`src/rtl/eager_fork_n.sv`:
```
`default_nettype none
// ============================================================================
// Module      : eager_fork_n
// Description : Eager ready/valid fork broadcasting one input stream to N
//               channels under a per-beat channel-enable mask.
// Revision    : 1.0
// ============================================================================
module eager_fork_n #(
    parameter int WIDTH = 32,
    parameter int N     = 2
) (
    input  logic               clock,
    input  logic               reset,
    input  logic               in_valid,
    output logic               in_ready,
    input  logic [WIDTH-1:0]   in_data,
    input  logic [N-1:0]       in_mask,
    output logic [N-1:0]       out_valid,
    input  logic [N-1:0]       out_ready,
    output logic [N*WIDTH-1:0] out_data,
    output logic               busy,
    output logic [7:0]         drop_count
);

    localparam logic [7:0] C_DROP_MAX = 8'hFF;

    logic             full_q, full_d;
    logic [WIDTH-1:0] data_q, data_d;
    logic [N-1:0]     pend_q, pend_d;
    logic [7:0]       drop_q, drop_d;

    logic [N-1:0]     fire;
    logic [N-1:0]     pend_nx;
    logic             last;
    logic             acc;

    always_comb begin
        out_valid = {N{full_q}} & pend_q;
        fire      = out_valid & out_ready;
        pend_nx   = pend_q & ~fire;
        last      = full_q && (pend_nx == '0);
        in_ready  = reset && (!full_q || last);
        acc       = in_valid && in_ready;

        full_d = full_q;
        data_d = data_q;
        pend_d = pend_nx;
        drop_d = drop_q;

        if (acc) begin
            if (in_mask != '0) begin
                full_d = 1'b1;
                data_d = in_data;
                pend_d = in_mask;
            end else begin
                // A zero-mask beat is consumed with no delivery.
                full_d = 1'b0;
                pend_d = '0;
                drop_d = (drop_q == C_DROP_MAX) ? drop_q : drop_q + 8'd1;
            end
        end else if (last) begin
            full_d = 1'b0;
        end
    end

    always_ff @(posedge clock) begin
        if (!reset) begin
            full_q <= 1'b0;
            pend_q <= '0;
            drop_q <= '0;
        end else begin
            full_q <= full_d;
            data_q <= data_d;
            pend_q <= pend_d;
            drop_q <= drop_d;
        end
    end

    generate
        for (genvar gi = 0; gi < N; gi++) begin : g_out
            assign out_data[gi*WIDTH +: WIDTH] = data_q;
        end
    endgenerate

    assign busy       = full_q;
    assign drop_count = drop_q;

endmodule
`default_nettype wire

```
`config.mk`:
```
export PLATFORM = asap7
export DESIGN_NAME = eager_fork_n
export DESIGN_NICKNAME = d
export VERILOG_FILES = /design/src/rtl/eager_fork_n.sv
export SDC_FILE = /design/constraint.sdc
export NUM_CORES = 1
export LEC_CHECK = 0
export BUFFER_PORTS_ARGS = -buffer_cell BUFx2_ASAP7_75t_R
export CAP_MARGIN = 20
export CELL_PAD_IN_SITES_DETAIL_PLACEMENT = 0
export CELL_PAD_IN_SITES_GLOBAL_PLACEMENT = 1
export CORE_ASPECT_RATIO = 0.9
export CORE_MARGIN = 2
export CORE_UTILIZATION = 31
export CORNER = TC
export DETAILED_ROUTE_END_ITERATION = 7
export HOLD_SLACK_MARGIN = 8.0
export PLACE_DENSITY_LB_ADDON = 0.1
export REMOVE_ABC_BUFFERS = 1
export SYNTH_ARGS = -nofsm -noshare
export SYNTH_HDL_FRONTEND = slang
export SYNTH_SLANG_ARGS = --single-unit
```
`constraint.sdc`:
```
# times in ps, capacitances in fF
create_clock -name clock -period 240 [get_ports clock]
set_clock_uncertainty 20 [all_clocks]
set_input_delay 0 -clock clock [delete_from_list [all_inputs] [get_ports clock]]
set_output_delay 0 -clock clock [all_outputs]
set_load 1 [all_outputs]
```
==> results.cfg, run 1 <==
[synth]
yosysSeqAreaShare_pct = 43.7
ys_ff_latch = 43
yosysUniqueCellTypes = 25
synth-compound-area-share_pct = 19.2
synthAdderAreaFrac_pct = 0
syn_area_um2 = 28.7
syn_area_per_cell_um2 = 0.117
synth_comb_area_leader = compound AO/OA/AOI/OAI gates
netlist_instances = 244
ys.warnings.count = 1
yosys.area_share.simple_pct = 18.9
synthXorXnorAreaFrac_pct = 0

[placed_design]
gp_congestion = 0.533
place_ws_ps = -1.80
io_buffers = 114
hpwl_um = 642
place_inst = 397

[layout]
layout.nets = 526
final_util_pct = 54.7
diodes = 0
final_cells = 553
n_fill_cell = 485
area_growth_pct = 70.8
layout-drive-gt1-share_pct = 62.4

[grt]
grt_overflow = 0
grt_pass1_wl_mm = 1.36
grt_pass1_vias = 2688
grt_max_degree = 27
grt_usage_pct = 5.60

[cts]
cts_made_buffers = 5
worstSkewPairLatency_ps = 53
cts_max_level = 2
clockRootBuffer = BUFx2
cts_tree = built
clock-sinks = 43
clk_pin_slew_ps = 38
clock_path_buffers = 2

[worst_setup_path]
critPathLaunchType = flop
cp.depth = 4
crit_path_max_incr_delay_ps = 62
critPathCaptureType = flop
crit_family = simple AND/OR/NAND/NOR gates
arrival_ps = 259
critPathKind = reg2reg
critPathCapture = drop_count[7]
crit_required_ps = 259
slowest_stage = DFFHQNx1
cp_num_buf_inv = 0
cp_cell_sequence = OR4x2, OR4x1, OR3x1, OAI21x1
r2r_slack_ps = -0.009
critical_path.max_fanout = 3
reg2reg_from = drop_count[0]
rr_endpoint = drop_count[7]
startpoint = drop_count[0]
rr_worst_depth = 4

[timing]
finalWorstPathRequiredPeriod_ps = 240
rsz0062_at_grt = yes
worstMarginPinSlew_ps = 63.3
fin_crit_sh_pct = 100
layout_setup_ws_ps = -0.00941
report.final.slew_viol_count = 0
setup_violations = 1
relSlewSlack_pct = 80.2
report.final.hold_viol_count = 0
fin_setup_tns_ps = -0.00941
fmax_ghz = 4.17

[routing]
drtIter0Drc = 69
wl_m3_um = 431
wl_m4_um = 103
wl_m2_um = 343
antenna_left = 0
wirelength_um = 936
vias_per_cell = 5.33
drcViolationCount = 0
wl_per_cell_um = 1.69
num_vias = 2948
dr.pass1.iters = 3

[floorplanning]
die_w_um = 14.1
boundaryPins = 115
design.core.area_um2 = 89.5
die_h_um = 13.1
die_area_um2 = 185
rows = 33
start_util_pct = 32.0

[power_and_ir_drop]
power_density_nw_per_um2 = 11600
fin_total_pwr_mw = 0.566
leakage_nw = 44.5
peakVddDrop_uv = 3920

[run_status]
violations = setup timing
status = finished, violations left

[flow_run]
maxCapViolations = 0

[worst_hold_path]
holdPathStages = 6
hp-class = in2reg
[where the power goes]
part | switching (mW) | internal, mW
Combinational | 0.0858 | 0.110
Sequential | 0.00769 | 0.250
Clock | 0.0664 | 0.0464
[routing by layer]
metal  global-route usage (%)  share of wire (%)
M2                       11.5                 37
M3                       10.4                 46
M4                       3.14                 11
M5                       2.54                6.3
M6                          0                  0
M7                          0                  0
[worst min-delay path: cells and delay by family]
kind	cells	cell delay [ps]
compound gates	2	43
buf+inv	4	63
[synth_stat cells (all sizes together)]
cell | number | area [µm²]
BUF | 45 | 3.34
DFFHQN | 43 | 12.5
INV | 42 | 1.87
AO21 | 38 | 3.34
AND3 | 35 | 3.08
NOR2 | 6 | 0.525
AND2 | 4 | 0.350
AOI21 | 4 | 0.467
NAND2 | 4 | 0.350
OR4 | 4 | 0.423
AOI211 | 3 | 0.525
OA211 | 3 | 0.350
OR3 | 3 | 0.262
OA21 | 2 | 0.204
OAI21 | 2 | 0.233
OR2 | 2 | 0.175
AND4 | 1 | 0.102
AO31 | 1 | 0.233
NOR3 | 1 | 0.160
OAI22 | 1 | 0.146
[registers in the layout, summed over array words and instances, names as in the netlist]
register,count
busy,1
data_q,32
pend_q,2
drop_count,8
[placed cells by master, fill, tap and decap left out]
cell type and count:
OR4x1 3, OAI22x1 1, AND3x2 1, AO21x1 37, AO31x2 1, AND3x1 34, AOI21x1 4, DFFHQNx1 43
BUFx2 267, AND2x2 4, OAI21x1 2, OR3x1 3, NOR3x1 1, OR2x2 2, INVx1 41, OR4x2 1
AO21x2 1, AND4x1 1, BUFx3 14, OA211x2 3, BUFx6f 4, NOR2x1 6, BUFx4f 2, AOI211x1 3
OA21x2 2, BUFx10 1, INVx3 1, NAND2x1 4
[worst min path at each step]
stage / from / end / slack, ps
2_1_floorplan: reset / drop_count[1] / -18
5_1_grt: out_ready[1] / pend_q[1] / 10
6_report: out_ready[1] / pend_q[1] / 12
4_1_cts: in_data[11] / data_q[11] / -17
3_5_place_dp: in_data[11] / data_q[11] / 16
3_3_place_gp: in_data[29] / data_q[29] / 16
[cell families after synthesis]
logic type             after synthesis
AO/OA/AOI/OAI                       54
AND/OR/NAND/NOR                     60
buffers and inverters               87
flip-flops                          43
[metrics by stage]
stage / area [µm²] / hold WS [ps]
final: 49.0 / 11.6
after global routing: 49.0 / 9.64
after CTS: 45.5 / -16.7
after detailed placement: 37.4 / 15.9
after global placement: 37.4 / 15.5
after floorplan: 25.3 / -18.1
[layout make-up]
class | instances | area [µm²] | share of cell area, %
Tap cell | 66 | 1.92 | 3.93
Multi-Input combinational cell | 114 | 10.9 | 22.3
Clock buffer | 7 | 0.685 | 1.40
Sequential cell | 43 | 12.5 | 25.6
Inverter | 42 | 1.87 | 3.81
Timing Repair Buffer | 281 | 21.0 | 42.9
[what timing repair did]
item | in CTS | in global routing
hold endpoints to repair | 43 | 25
hold buffers | 101 | 47
setup buffers | 1 | 0
setup endpoints to repair | 1 | 4
resized for setup | 0 | 1
No activity file was read; power rests on OpenSTA's default activity.
==> inputs of run 2 (changes only) <==
- CORE_UTILIZATION: 31 -> 32
- CTS_BUF_LIST: not set -> BUFx2_ASAP7_75t_R BUFx4_ASAP7_75t_R BUFx8_ASAP7_75t_R
- REMOVE_ABC_BUFFERS: 1 -> not set
==> run 2 against run 1 <==
Critical path depth rose by 3. Power fell by 1.2%. Non-clock buffer count rose by 8. Sequential cell count did not move. Worst setup slack improved by 1.6 ps. Die area fell by 2.2%. Clock-buffer cell count fell by 1. The run now ends clean. First-iteration DRC count did not move. Cell count rose by 1.1%. Global-route usage rose by 0.098 points. Sequential power barely moved.
==> results.cfg, run 2 (same netlist as run 1, synthesis figures left out) <==
[cts]
clock-sinks = 43
clock_path_buffers = 2
cts_made_buffers = 5
clk_pin_slew_ps = 37
clockRootBuffer = BUFx2
cts_max_level = 2
cts_tree = built
worstSkewPairLatency_ps = 54

[placed_design]
place_ws_ps = 2.12
hpwl_um = 636
io_buffers = 114
gp_congestion = 0.532

[floorplanning]
start_util_pct = 33.6
rows = 32
die_w_um = 14.0
boundaryPins = 115
die_area_um2 = 181
design.core.area_um2 = 85.4
die_h_um = 13.0

[layout]
largest_reg_flops = 32
mostFrequentLayoutCell = BUFx2
layout.nets = 534
layout_common_cells = 268 x BUFx2, 43 x DFFHQNx1, 41 x INVx1
diodes = 0
final_util_pct = 58.3
largest_register = data_q
layout-drive-gt1-share_pct = 63.2
area_growth_pct = 73.7

[worst_setup_path]
slowest_stage = DFFHQNx1
critPathLaunchType = flop
critPathKind = reg2reg
cp_common_cell = BUFx6f
crit_required_ps = 264
crit_path_max_incr_delay_ps = 62
cp_cell_sequence = OAI22x1, AOI21x1, BUFx6f, BUFx6f, AOI211x1, BUFx2, OA21x2
critPathCaptureType = flop
critical_path.max_fanout = 5
arrival_ps = 263

[timing]
report.final.slew_viol_count = 0
worstMarginPinSlew_ps = 53.3
finalWorstPathRequiredPeriod_ps = 238
fin_hold_ws_ps = 14.8
report.final.hold_viol_count = 0
relSlewSlack_pct = 83.3
setup_violations = 0
fmax_ghz = 4.19
layout_setup_ws_ps = 1.55
rsz0062_at_grt = yes
fin_setup_tns_ps = 0
fin_crit_sh_pct = 99.4

[routing]
wl_per_cell_um = 1.69
num_vias = 2972
drtIter0Drc = 69
vias_per_cell = 5.32
wl_m3_um = 418
wl_m2_um = 355
drcViolationCount = 0
wl_m4_um = 95
wirelength_um = 942
antenna_left = 0
dr.pass1.iters = 4

[flow_run]
maxCapViolations = 0

[power_and_ir_drop]
power_density_nw_per_um2 = 11200
leakage_nw = 45.7
fin_total_pwr_mw = 0.560
peakVddDrop_uv = 3640

[synth]
synth_fp_nets = 283

[grt]
grt_max_degree = 34
grt_overflow = 0
grt_pass1_wl_mm = 1.35
grt_pass1_vias = 2682
grt_usage_pct = 5.70

[run_status]
status = completed

[worst_hold_path]
hp-class = in2reg
[run 2: cell type report]
class | count | area [µm²]
Clock buffer | 6 | 0.539
Multi-Input combinational cell | 114 | 11.0
Sequential cell | 43 | 12.5
Fill cell | 495 | 35.6
Inverter | 42 | 1.87
Tap cell | 64 | 1.87
Clock inverter | 1 | 0.0583
Timing Repair Buffer | 289 | 21.9
[run 2: path summary, 6_finish.rpt]
kind | start | endpoint | slack, ps | cells after the start
max | pend_q[1] | pend_q[0] | 2 | 7
min | reset | busy | 15 | 6
max reg2reg | pend_q[1] | pend_q[0] | 2 | 7
min reg2reg | data_q[29] | data_q[29] | 45 | 2
[run 2: through the flow]
| stage | cell area (µm²) | std cells |
|---|---|---|
| 3_3_place_gp | 37.4 | 397 |
| 4_1_cts | 45.5 | 506 |
| 2_1_floorplan | 28.7 | 244 |
| 3_5_place_dp | 37.4 | 397 |
| 5_1_grt | 49.8 | 559 |
| 6_report | 49.8 | 559 |
[run 2: repair_timing]
item                                   in CTS  in global routing
setup buffers                               0                  2
pin swaps                                   2                  9
setup endpoints to repair                   1                 12
hold buffers                              102                 47
endpoints found under the hold margin      43                 24
resized for setup                           2                 10
gates cloned                                0                  4
[run 2: per-layer routing]
| layer | vias to the layer above | track usage, % | part of all wire (%) |
|---|---|---|---|
| M7 | - | 0 | 0 |
| M6 | 0 | 0 | 0 |
| M5 | 0 | 2.35 | 7.7 |
| M4 | 73 | 2.76 | 10 |
| M3 | 156 | 11.1 | 44 |
| M2 | 1487 | 11.6 | 38 |
| M1 | 1256 | - | - |
[run 2: power breakdown]
group	total [mW]	switching, mW	internal (mW)
logic	0.200	0.0857	0.114
clock network	0.102	0.0656	0.0364
registers	0.258	0.00754	0.250
[run 2: critical path, delay by kind of cell (launching register included)]
kind	cells	cell delay [ps]
compound gates	4	80
buf+inv	3	66
flops	1	62
